## src/rtl/xvga_timing.sv

```systemverilog
// Raster timing generator for the 1024x768 path: counters, syncs and blank,
// plus line/frame strobes, a wrapping frame counter and a once-per-N-frames game tick.
module xvga_timing #(
  parameter int H_ACTIVE        = 1024,
  parameter int H_FP            = 24,
  parameter int H_SYNC          = 136,
  parameter int H_BP            = 160,
  parameter int V_ACTIVE        = 768,
  parameter int V_FP            = 3,
  parameter int V_SYNC          = 6,
  parameter int V_BP            = 29,
  parameter int FRAMES_PER_TICK = 60
) (
  input  logic        clock,
  input  logic        reset_n,
  input  logic        pixel_en,
  output logic [10:0] hcount,
  output logic [9:0]  vcount,
  output logic        hsync,
  output logic        vsync,
  output logic        blank,
  output logic        line_start,
  output logic        frame_start,
  output logic [7:0]  frame_count,
  output logic        game_tick
);

  localparam int H_TOTAL = H_ACTIVE + H_FP + H_SYNC + H_BP;
  localparam int V_TOTAL = V_ACTIVE + V_FP + V_SYNC + V_BP;
  localparam int TICK_W  = (FRAMES_PER_TICK > 1) ? $clog2(FRAMES_PER_TICK) : 1;

  localparam logic [10:0] H_LAST     = 11'(H_TOTAL - 1);
  localparam logic [10:0] H_VIS_END  = 11'(H_ACTIVE);
  localparam logic [10:0] HS_START   = 11'(H_ACTIVE + H_FP);
  localparam logic [10:0] HS_END     = 11'(H_ACTIVE + H_FP + H_SYNC);
  localparam logic [9:0]  V_LAST     = 10'(V_TOTAL - 1);
  localparam logic [9:0]  V_VIS_END  = 10'(V_ACTIVE);
  localparam logic [9:0]  VS_START   = 10'(V_ACTIVE + V_FP);
  localparam logic [9:0]  VS_END     = 10'(V_ACTIVE + V_FP + V_SYNC);
  localparam logic [TICK_W-1:0] TICK_LAST = TICK_W'(FRAMES_PER_TICK - 1);

  logic [10:0]       hcount_q, hcount_d;
  logic [9:0]        vcount_q, vcount_d;
  logic              hsync_q, hsync_d;
  logic              vsync_q, vsync_d;
  logic              blank_q, blank_d;
  logic              line_start_q, line_start_d;
  logic              frame_start_q, frame_start_d;
  logic [7:0]        frame_count_q, frame_count_d;
  logic              game_tick_q, game_tick_d;
  logic [TICK_W-1:0] tick_cnt_q, tick_cnt_d;

  logic              h_wrap;
  logic              v_wrap;
  logic [10:0]       h_next;
  logic [9:0]        v_next;

  // Flags are derived from the next counts so they leave the flops aligned with them.
  always_comb begin
    h_wrap = (hcount_q == H_LAST);
    v_wrap = h_wrap && (vcount_q == V_LAST);
    h_next = h_wrap ? 11'd0 : hcount_q + 11'd1;
    if (h_wrap) begin
      v_next = v_wrap ? 10'd0 : vcount_q + 10'd1;
    end else begin
      v_next = vcount_q;
    end

    hcount_d      = hcount_q;
    vcount_d      = vcount_q;
    hsync_d       = hsync_q;
    vsync_d       = vsync_q;
    blank_d       = blank_q;
    frame_count_d = frame_count_q;
    tick_cnt_d    = tick_cnt_q;
    line_start_d  = 1'b0;
    frame_start_d = 1'b0;
    game_tick_d   = 1'b0;

    if (pixel_en) begin
      hcount_d      = h_next;
      vcount_d      = v_next;
      blank_d       = (h_next >= H_VIS_END) || (v_next >= V_VIS_END);
      hsync_d       = !((h_next >= HS_START) && (h_next < HS_END));
      vsync_d       = !((v_next >= VS_START) && (v_next < VS_END));
      line_start_d  = h_wrap;
      frame_start_d = v_wrap;
      if (v_wrap) begin
        frame_count_d = frame_count_q + 8'd1;
        if (tick_cnt_q == TICK_LAST) begin
          tick_cnt_d  = '0;
          game_tick_d = 1'b1;
        end else begin
          tick_cnt_d  = tick_cnt_q + TICK_W'(1);
          game_tick_d = 1'b0;
        end
      end else begin
        frame_count_d = frame_count_q;
      end
    end else begin
      hcount_d = hcount_q;
    end
  end

  always_ff @(posedge clock or negedge reset_n) begin
    if (!reset_n) begin
      hcount_q      <= 11'd0;
      vcount_q      <= 10'd0;
      hsync_q       <= 1'b1;
      vsync_q       <= 1'b1;
      blank_q       <= 1'b0;
      line_start_q  <= 1'b0;
      frame_start_q <= 1'b0;
      frame_count_q <= 8'd0;
      game_tick_q   <= 1'b0;
      tick_cnt_q    <= '0;
    end else begin
      hcount_q      <= hcount_d;
      vcount_q      <= vcount_d;
      hsync_q       <= hsync_d;
      vsync_q       <= vsync_d;
      blank_q       <= blank_d;
      line_start_q  <= line_start_d;
      frame_start_q <= frame_start_d;
      frame_count_q <= frame_count_d;
      game_tick_q   <= game_tick_d;
      tick_cnt_q    <= tick_cnt_d;
    end
  end

  assign hcount      = hcount_q;
  assign vcount      = vcount_q;
  assign hsync       = hsync_q;
  assign vsync       = vsync_q;
  assign blank       = blank_q;
  assign line_start  = line_start_q;
  assign frame_start = frame_start_q;
  assign frame_count = frame_count_q;
  assign game_tick   = game_tick_q;

endmodule

```

## config.mk

```make
export PLATFORM = asap7
export DESIGN_NAME = xvga_timing
export DESIGN_NICKNAME = d
export VERILOG_FILES = /design/src/rtl/xvga_timing.sv
export SDC_FILE = /design/constraint.sdc
export NUM_CORES = 1
export LEC_CHECK = 0
export ABC_AREA = 1
export BUFFER_PORTS_ARGS = -buffer_cell BUFx2_ASAP7_75t_R
export CORE_MARGIN = 1
export CORE_UTILIZATION = 29
export CORNER = TC
export DETAILED_ROUTE_END_ITERATION = 7
export PLACE_DENSITY = 0.47
export SETUP_SLACK_MARGIN = 2.0
export SLEW_MARGIN = 20
export SYNTH_ARGS = -nofsm -noshare
export SYNTH_HDL_FRONTEND = slang
export SYNTH_SLANG_ARGS = --single-unit
```

## constraint.sdc

```tcl
# times in ps, capacitances in fF
create_clock -name clock -period 340 [get_ports clock]
set_input_delay 85 -clock clock [delete_from_list [all_inputs] [get_ports clock]]
set_output_delay 85 -clock clock [all_outputs]
set_load 1 [all_outputs]
```

==> impl_metrics.json, run 1 <==
{
  "status": "complete, no violations",
  "sw_frac_of_total": 0.407,
  "max_freq_mhz": 3070,
  "synth_top_area_frac": 0.398,
  "min_path_type": "in -> async",
  "hold_viol_final": 0,
  "ioPinCount": 38,
  "grt.overflow.total": 0,
  "max-cap-violations": 0,
  "grt_pass1_wl_um": 1150,
  "avgViaCountPerCell": 5.47,
  "clk_path_buf_depth": 2,
  "fin_crit_ps": 326,
  "grt_max_degree": 30,
  "p_sw_uw": 198,
  "dieArea_um2": 185,
  "synthFlopType": "DFFASRHQNx1",
  "synth_cell_types": 27,
  "coreArea_um2": 131,
  "vias": 2547,
  "drc": 0,
  "cp-end-kind": "flip-flop",
  "synth_area_leaders": "DFFASRHQNx1 40%, NOR2x1 8.3%, XOR2x2 7.8%",
  "clk_latency_ps": 57,
  "fin_setup_tns_ps": 0,
  "yosysTopAreaCell": "DFFASRHQNx1",
  "dp_hpwl_um": 559,
  "slew-limit-headroom": 0.684,
  "finalSetupViolCount": 0,
  "wl_per_cell_um": 1.51,
  "syn_inst": 283,
  "ys_seq_area_frac": 0.398,
  "tritoncts": "done",
  "routed_wl_um": 703,
  "routabilityCongestion": 0.518,
  "cts_inserted_buffers": 5,
  "port_buffers": 37,
  "grt_pass1_vias": 2471,
  "async_flop_share": 1.00,
  "ys_warn_count": 1,
  "crit_required_ps": 390,
  "die_x_um": 13.6,
  "diodes": 0,
  "final.period_utilization": 0.958,
  "critPathMaxFanout": 5,
  "stdcell_count": 466,
  "flow.area_growth_from_synthesis_pct": 23.2,
  "crit_type": "reg -> reg",
  "drtPass1Iterations": 2,
  "synth_seq_cells": 41,
  "seqPwrFrac": 0.340,
  "nets": 385,
  "dp.cells": 457,
  "finClkSkew_ps": 3.81,
  "ir_worst_vdd_v": 0.00235,
  "die_h_um": 13.6,
  "drtIter0Drc": 28,
  "clkPwrFrac": 0.177,
  "internal-power_uw": 288,
  "grt_usage": 0.0497,
  "slew_viol_final": 0,
  "syn_area_per_cell_um2": 0.138,
  "synthTopCellsByCount": "41 x DFFASRHQNx1, 38 x INVx1, 37 x NOR2x1",
  "clkSinkCount": 41,
  "cellPowerDensity_nw_per_um2": 10100,
  "critical_path_arrival_ps": 376,
  "start_util": 0.298,
  "worst_pin_slew_ps": 101,
  "ant_nets": 0,
  "netlist_area_um2": 39.0,
  "clock_tree.root_cell": "BUFx4",
  "rows": 42,
  "rsz0062_at_grt": "yes",
  "cts.clk_slew.worst_paths_ps": 25,
  "yosys.cell_count.top_type": "DFFASRHQNx1",
  "layout-drive-gt1-share": 0.322,
  "p_comb_frac": 0.483,
  "critical_path.startpoint_type": "flip-flop",
  "leakage_uw": 0.0362,
  "ctsHtreeMaxLevel": 2
}
[cells in the final DEF, fill, tap and decap left out]
cell          n
XOR2x1        2
XOR2x2       19
NAND2x2       6
BUFx4         5
NOR2x2        8
OAI21x1      11
INVx1        38
BUFx2        37
BUFx6f        1
AOI21x1      15
OA21x2        3
AO21x1       18
AND4x1        2
AND2x2        6
AND5x1        2
BUFx8         1
DFFASRHQNx1  41
INVx2        12
XNOR2x2       1
AOI211x1      1
INVx4         2
NAND2x1      28
NOR3x1        4
NAND3x1       9
BUFx3        21
INVx3         1
TIEHIx1      41
NOR2x1       36
AND3x1       11
[critical path, cell delays in order (launching register included)]
cell and delay [ps]:
DFFASRHQNx1 67, INVx2 20, NAND2x1 16, NOR2x1 12, AND2x2 21, NAND2x1 22, INVx2 21, NAND2x2 27
NOR2x2 20, NAND2x2 19, NOR2x2 16, NAND2x2 18, NOR2x2 12, XOR2x1 26
[power groups by stage]
stage          registers (uW)  logic, uW  clock network [uW]
2_1_floorplan             172        174                   0
3_3_place_gp              169        237                   0
3_5_place_dp              169        237                   0
4_1_cts                   166        237                89.7
5_1_grt                   167        249                94.5
6_report                  165        235                86.1
[final timing paths]
check                            endpoint       from  cells after the start  slack (ps)
max                        frame_count[5]  vcount[2]                     13          14
min                             hcount[9]    reset_n                      1          36
max reg2reg                frame_count[5]  vcount[2]                     13          14
min reg2reg                         vsync      vsync                      3          67
max in group asynchronous  frame_count[6]    reset_n                      2         219
min in group clock             line_start   pixel_en                      3          62
[layer usage]
layer / wire, um / vias to the layer above / GRT usage
M7: 0 / - / 0
M6: 0 / 0 / 0
M5: 26 / 0 / 0.0188
M4: 35 / 29 / 0.0143
M3: 334 / 79 / 0.0950
M2: 307 / 1414 / 0.115
M1: - / 1025 / -
[sequential cells by signal (all words and copies together), names as in the netlist]
| name | cells |
|---|---|
| blank | 1 |
| frame_count | 8 |
| frame_start | 1 |
| game_tick | 1 |
| hcount | 11 |
| hsync | 1 |
| line_start | 1 |
| tick_cnt_q | 6 |
| vcount | 10 |
| vsync | 1 |
[layout make-up]
cell class                 instances  area, um^2
timing repair buffer              59        4.68
clock inverter                     1      0.0875
inverter                          52        2.52
fill                             707        83.0
multi-input combinational        182        20.3
sequential                        41        15.5
clock buffer                       6       0.685
tie                               41        1.79
tap                               84        2.45
[cell families (layout without fill, tap and decap cells)]
family	after synthesis	in the layout	synth area share
buffers and inverters	59	118	0.0818
and+or+nand+nor	112	112	0.297
AOI/OAI and AO/OA	48	48	0.130
other	1	41	0.00112
DFF	41	41	0.398
xor gates and xnor gates	22	22	0.0912
[stage by stage]
stage / setup slack [ps] / power (uW) / hold slack, ps / util / area [um^2]
after floorplan: 14.2 / 346 / 58.3 / - / 40.8
after global placement: 10.9 / 406 / 69.3 / 0.359 / 47.0
after detailed placement: 10.5 / 406 / 68.3 / 0.359 / 47.0
after CTS: 9.34 / 493 / 36.7 / 0.365 / 47.8
after global routing: 0.109 / 511 / 36.0 / 0.367 / 48.1
final: 14.3 / 487 / 36.4 / 0.367 / 48.1
[timing repair]
item                                    CTS  global route
setup buffers                             0             2
hold endpoints to repair                  0             0
resized for setup                         0             1
endpoints found under the setup margin    0             4
hold buffers                              0             0
Power figures use the tool's default switching activity.
==> run 2, diff against run 1 <==
--- a/config.mk
+++ b/config.mk
@@ -12,6 +12,7 @@
 export CORNER = TC
 export DETAILED_ROUTE_END_ITERATION = 7
 export PLACE_DENSITY = 0.47
+export RECOVER_POWER = 25
 export SETUP_SLACK_MARGIN = 2.0
 export SLEW_MARGIN = 20
 export SYNTH_ARGS = -nofsm -noshare
==> run 2 against run 1 <==
  * First-iteration DRC count did not move
  * Worst setup slack did not move
  * Sequential power barely moved
  * Die area did not move
  * Largest cell class unchanged
  * Highest routed layer unchanged
==> impl_metrics.json, run 2 (same netlist as run 1, synthesis figures left out) <==
{
  "rows": 42,
  "slew_viol_final": 0,
  "routed_wl_um": 703,
  "cpLargestDelayFamily": "simple AND/OR/NAND/NOR gates",
  "dieArea_um2": 185,
  "ctsHtreeMaxLevel": 2,
  "grt_usage": 0.0497,
  "layout-drive-gt1-share": 0.322,
  "slew-limit-headroom": 0.684,
  "ioPinCount": 38,
  "clk_path_buf_depth": 2,
  "drtIter0Drc": 28,
  "grt.overflow.total": 0,
  "cp-end-kind": "flip-flop",
  "worst_pin_slew_ps": 101,
  "wl_per_cell_um": 1.51,
  "min_path_type": "in -> async",
  "avgViaCountPerCell": 5.47,
  "clock_tree.root_cell": "BUFx4",
  "status": "complete, no violations",
  "crit_type": "reg -> reg",
  "cellPowerDensity_nw_per_um2": 10100,
  "die_h_um": 13.6,
  "crit_required_ps": 390,
  "cts_inserted_buffers": 5,
  "port_buffers": 37,
  "ir_worst_vdd_v": 0.00235,
  "start_util": 0.298,
  "dp_hpwl_um": 559,
  "critPathMaxFanout": 5,
  "routabilityCongestion": 0.518,
  "coreArea_um2": 131,
  "dpl_cell_area_um2": 47.0,
  "clkSinkCount": 41,
  "finClkSkew_ps": 3.81,
  "cp_num_buf_inv": 2,
  "die_x_um": 13.6,
  "crit_path_cell_trace": "INVx2 > NAND2x1 > NOR2x1 > AND2x2 > NAND2x1 > INVx2 > NAND2x2 > NOR2x2 > NAND2x2 > NOR2x2 > NAND2x2 > NOR2x2 > XOR2x1",
  "multiInputGateArea_um2": 20.3,
  "final_cell_mix": "41 x DFFASRHQNx1, 41 x TIEHIx1, 38 x INVx1, 38 x BUFx2, 36 x NOR2x1",
  "cp_slowest_stage_delay_ps": 67,
  "finalSetupViolCount": 0,
  "nets": 385,
  "grt_max_degree": 30,
  "drc": 0,
  "grt_pass1_wl_um": 1150,
  "max_freq_mhz": 3070,
  "grt_pass1_vias": 2471,
  "ant_nets": 0,
  "drtPass1Iterations": 2,
  "tritoncts": "done",
  "diodes": 0,
  "cts.clk_slew.worst_paths_ps": 25,
  "cts_hold_buffers": 0,
  "largest_reg_flops": 11,
  "flow.area_growth_from_synthesis_pct": 23.1,
  "fin_crit_ps": 326,
  "seq_area_um2": 15.5,
  "hold_ws_ps": 36.3,
  "critical_path_arrival_ps": 376,
  "leakage_uw": 0.0362,
  "critPathSlowestCell": "DFFASRHQNx1",
  "fin_setup_tns_ps": 0,
  "clk_latency_ps": 57,
  "max-cap-violations": 0,
  "fill_cells": 707,
  "fin_area_um2": 48.0,
  "final.period_utilization": 0.958,
  "rsz0062_at_grt": "yes",
  "vias": 2547,
  "critical_path.startpoint_type": "flip-flop",
  "hold_viol_final": 0
}
-- run 2: report_power, final --
| group | internal [uW] | switching (uW) |
|---|---|---|
| logic | 106 | 129 |
| clock network | 38.0 | 48.2 |
| registers | 145 | 20.8 |
-- run 2: worst paths after layout --
path | from | to | slack (ps) | depth (start not counted)
worst max-delay path | vcount[2] | frame_count[5] | 14 | 13
worst min-delay path | reset_n | hcount[9] | 36 | 1
worst max register to register | vcount[2] | frame_count[5] | 14 | 13
worst min register to register | vsync | vsync | 67 | 3
max in group asynchronous | reset_n | frame_count[6] | 205 | 2
min in group clock | pixel_en | line_start | 62 | 3
-- run 2: worst reg2reg max path: cells and delay by family, from the launching register on --
family,cells,stage delay [ps]
xor gates and xnor gates,1,26
buffers and inverters,2,41
DFF,1,67
and+or+nand+nor,10,185
-- run 2: cell type report --
| class | count | area share |
|---|---|---|
| multi-input combinational | 182 | 0.422 |
| sequential | 41 | 0.324 |
| timing repair buffer | 59 | 0.0971 |
| inverter | 52 | 0.0525 |
| tap | 84 | 0.0510 |
| tie | 41 | 0.0373 |
| clock buffer | 6 | 0.0143 |
| clock inverter | 1 | 0.00182 |
-- run 2: layer usage --
metal / track usage / wire (um)
M5: 0.0188 / 26
M6: 0 / 0
M2: 0.115 / 307
M4: 0.0143 / 35
M3: 0.0950 / 334
M7: 0 / 0
-- run 2: what timing repair did --
item | CTS | global route
endpoints found under the setup margin | 0 | 4
gates resized for setup | 0 | 1
setup buffers | 0 | 2
hold endpoints to repair | 0 | 0
-- run 2: metrics by stage --
| step | power [uW] | util | instances | worst slack, ps |
|---|---|---|---|---|
| floorplan | 346 | - | 323 | 14.2 |
| global placement | 406 | 0.359 | 457 | 10.9 |
| detailed placement | 406 | 0.359 | 457 | 10.5 |
| CTS | 493 | 0.365 | 464 | 9.34 |
| global route | 511 | 0.367 | 466 | 0.109 |
| finish | 487 | 0.367 | 466 | 14.3 |
==> run 3, diff against run 2 <==
--- a/config.mk
+++ b/config.mk
@@ -5,13 +5,13 @@
 export SDC_FILE = /design/constraint.sdc
 export NUM_CORES = 1
 export LEC_CHECK = 0
-export ABC_AREA = 1
 export BUFFER_PORTS_ARGS = -buffer_cell BUFx2_ASAP7_75t_R
 export CORE_MARGIN = 1
-export CORE_UTILIZATION = 29
+export CORE_UTILIZATION = 45
 export CORNER = TC
+export CTS_BUF_LIST = BUFx2_ASAP7_75t_R BUFx4_ASAP7_75t_R BUFx8_ASAP7_75t_R
 export DETAILED_ROUTE_END_ITERATION = 7
-export PLACE_DENSITY = 0.47
+export PLACE_DENSITY = 0.66
 export RECOVER_POWER = 25
 export SETUP_SLACK_MARGIN = 2.0
 export SLEW_MARGIN = 20
==> run 3 against run 2 <==
  * Synthesized area decreased by 15%
  * Die area decreased by 40%
  * Non-clock buffer count increased by 8
  * Clock power down 18%
  * Hold slack improved by 0.055 ps
  * Final area down 11%
==> impl_metrics.json, run 3 <==
{
  "coreArea_um2": 71.4,
  "yosysTopAreaCell": "DFFASRHQNx1",
  "tritoncts": "done",
  "dpl_cell_area_um2": 41.8,
  "grt_usage": 0.0688,
  "die_x_um": 10.6,
  "async_flop_share": 1.00,
  "grt_pass1_vias": 2208,
  "routed_wl_um": 609,
  "dp_hpwl_um": 473,
  "diodes": 0,
  "slew-limit-headroom": 0.664,
  "finClkSkew_ps": 5.63,
  "cpLargestDelayFamily": "simple AND/OR/NAND/NOR gates",
  "reg2reg_from": "hcount[1]",
  "synth_top_area_frac": 0.470,
  "crit_start": "hcount[1]",
  "layout-drive-gt1-share": 0.376,
  "flow.area_growth_from_synthesis_pct": 28.6,
  "stdcell_count": 400,
  "seqPwrFrac": 0.421,
  "syn_area_per_cell_um2": 0.146,
  "clk_latency_ps": 55,
  "clk_path_buf_depth": 2,
  "cellPowerDensity_nw_per_um2": 9020,
  "ioPinCount": 38,
  "worst_pin_slew_ps": 108,
  "drtPass1Iterations": 4,
  "critical_path_arrival_ps": 376,
  "rows": 31,
  "final_common_cell": "BUFx2",
  "ir_worst_vdd_v": 0.00316,
  "internal-power_uw": 248,
  "fin_crit_ps": 332,
  "fin_area_um2": 42.6,
  "critPathMaxFanout": 4,
  "p_sw_uw": 136,
  "cp-end-kind": "flip-flop",
  "grt.overflow.total": 0,
  "grt_pass1_wl_um": 991,
  "synth_seq_cells": 41,
  "min_path_type": "in -> async",
  "cpMostUsedCell": "OR3x1",
  "netlist_area_um2": 33.1,
  "ys_seq_area_frac": 0.470,
  "p_comb_frac": 0.395,
  "largest_reg_flops": 11,
  "clock_tree.root_cell": "BUFx2",
  "die_h_um": 10.6,
  "finalPower_uw": 384,
  "max-cap-violations": 0,
  "synthTopCellsByCount": "41 x DFFASRHQNx1, 41 x INVx1, 22 x XNOR2x2",
  "ys_warn_count": 1,
  "finalSetupViolCount": 0,
  "leakage_uw": 0.0342,
  "critical_path.startpoint_type": "flip-flop",
  "synthFlopType": "DFFASRHQNx1",
  "clkPwrFrac": 0.185,
  "avgViaCountPerCell": 6.07,
  "routabilityCongestion": 0.545,
  "cts_inserted_buffers": 5,
  "drtIter0Drc": 40,
  "crit_path_cell_trace": "OR3x1 > OR3x1 > OR3x1 > OR4x1 > OR5x1 > NOR2x1 > XNOR2x2",
  "synth_cell_types": 28,
  "cp_num_buf_inv": 0,
  "grt_max_degree": 23,
  "hold_viol_final": 0,
  "cts.clk_slew.worst_paths_ps": 42,
  "ant_nets": 0,
  "fill_cells": 399,
  "dp_slack_ps": 0.125,
  "final_cell_mix": "44 x BUFx2, 41 x INVx1, 41 x DFFASRHQNx1, 41 x TIEHIx1, 28 x BUFx3",
  "cp_slowest_stage_delay_ps": 76,
  "port_buffers": 37,
  "max_freq_mhz": 3010,
  "ctsHtreeMaxLevel": 2,
  "nets": 340,
  "start_util": 0.463,
  "slew_viol_final": 0,
  "crit_type": "reg -> reg",
  "status": "complete, no violations",
  "syn_inst": 227,
  "dieArea_um2": 112,
  "vias": 2426,
  "hold_ws_ps": 36.4,
  "sw_frac_of_total": 0.355,
  "critPathSlowestCell": "DFFASRHQNx1",
  "dp.cells": 390,
  "synth_area_leaders": "DFFASRHQNx1 47%, XNOR2x2 11%, INVx1 5.4%",
  "final.period_utilization": 0.977,
  "crit_required_ps": 384,
  "wl_per_cell_um": 1.52,
  "drc": 0,
  "clkSinkCount": 41,
  "cts_hold_buffers": 0,
  "fin_ws_ps": 7.77,
  "rsz0062_at_grt": "yes"
}
-- run 3: worst register-to-register path, stage delays in order (launching register included) --
cell and delay [ps]:
DFFASRHQNx1 76, OR3x1 39, OR3x1 34, OR3x1 35, OR4x1 44, OR5x1 55, NOR2x1 15, XNOR2x2 24
-- run 3: logic make-up (layout without fill, tap and decap cells) --
| family | count (synthesis) | count (layout) | share of synthesized area |
|---|---|---|---|
| AO/OA/AOI/OAI | 36 | 36 | 0.121 |
| XOR/XNOR | 24 | 24 | 0.116 |
| buffers and inverters | 48 | 119 | 0.0687 |
| flip-flops | 41 | 41 | 0.470 |
| other | 1 | 41 | 0.00132 |
| AND/OR/NAND/NOR | 77 | 77 | 0.223 |
-- run 3: layout make-up --
cell class,instances,area [um^2],area share
Clock inverter,2,0.175,0.00411
Timing Repair Buffer,67,5.37,0.126
Tie cell,41,1.79,0.0421
Sequential cell,41,15.5,0.365
Inverter,44,2.01,0.0473
Clock buffer,6,0.437,0.0103
Multi-Input combinational cell,137,15.4,0.362
Tap cell,62,1.81,0.0425
-- run 3: timing repair --
| action | CTS | global route |
|---|---|---|
| setup endpoints to repair | 0 | 3 |
| setup buffers | 0 | 2 |
| resized for setup | 0 | 1 |
| endpoints found under the hold margin | 0 | 0 |
-- run 3: power by group through the flow --
stage | logic [uW] | registers [uW] | clock network (uW)
after global routing | 159 | 163 | 75.9
after detailed placement | 150 | 166 | 0
after floorplan | 86.5 | 173 | 0
after CTS | 150 | 162 | 72.0
after global placement | 149 | 166 | 0
final | 152 | 162 | 71.0
-- run 3: per-layer routing --
metal  wire (um)  share of wire  GRT usage
M2           243           0.40      0.159
M3           293           0.48      0.134
M4            50          0.082     0.0204
M5            22          0.036     0.0224
M6             0              0          0
M7             0              0          0
-- run 3: metrics by stage --
step | setup TNS [ps] | utilization
floorplan | -45.7 | -
global placement | 0 | 0.585
detailed placement | 0 | 0.585
CTS | 0 | 0.594
global route | 0 | 0.596
finish | 0 | 0.596
-- run 3: final timing paths --
check                      slack, ps              to  cells past startpoint
max in group asynchronous        219       hcount[6]                      2
min                               36      line_start                      1
min reg2reg                       55           hsync                      1
max reg2reg                        8  frame_count[7]                      7
max                                8  frame_count[7]                      7
min in group clock                55           hsync                      1
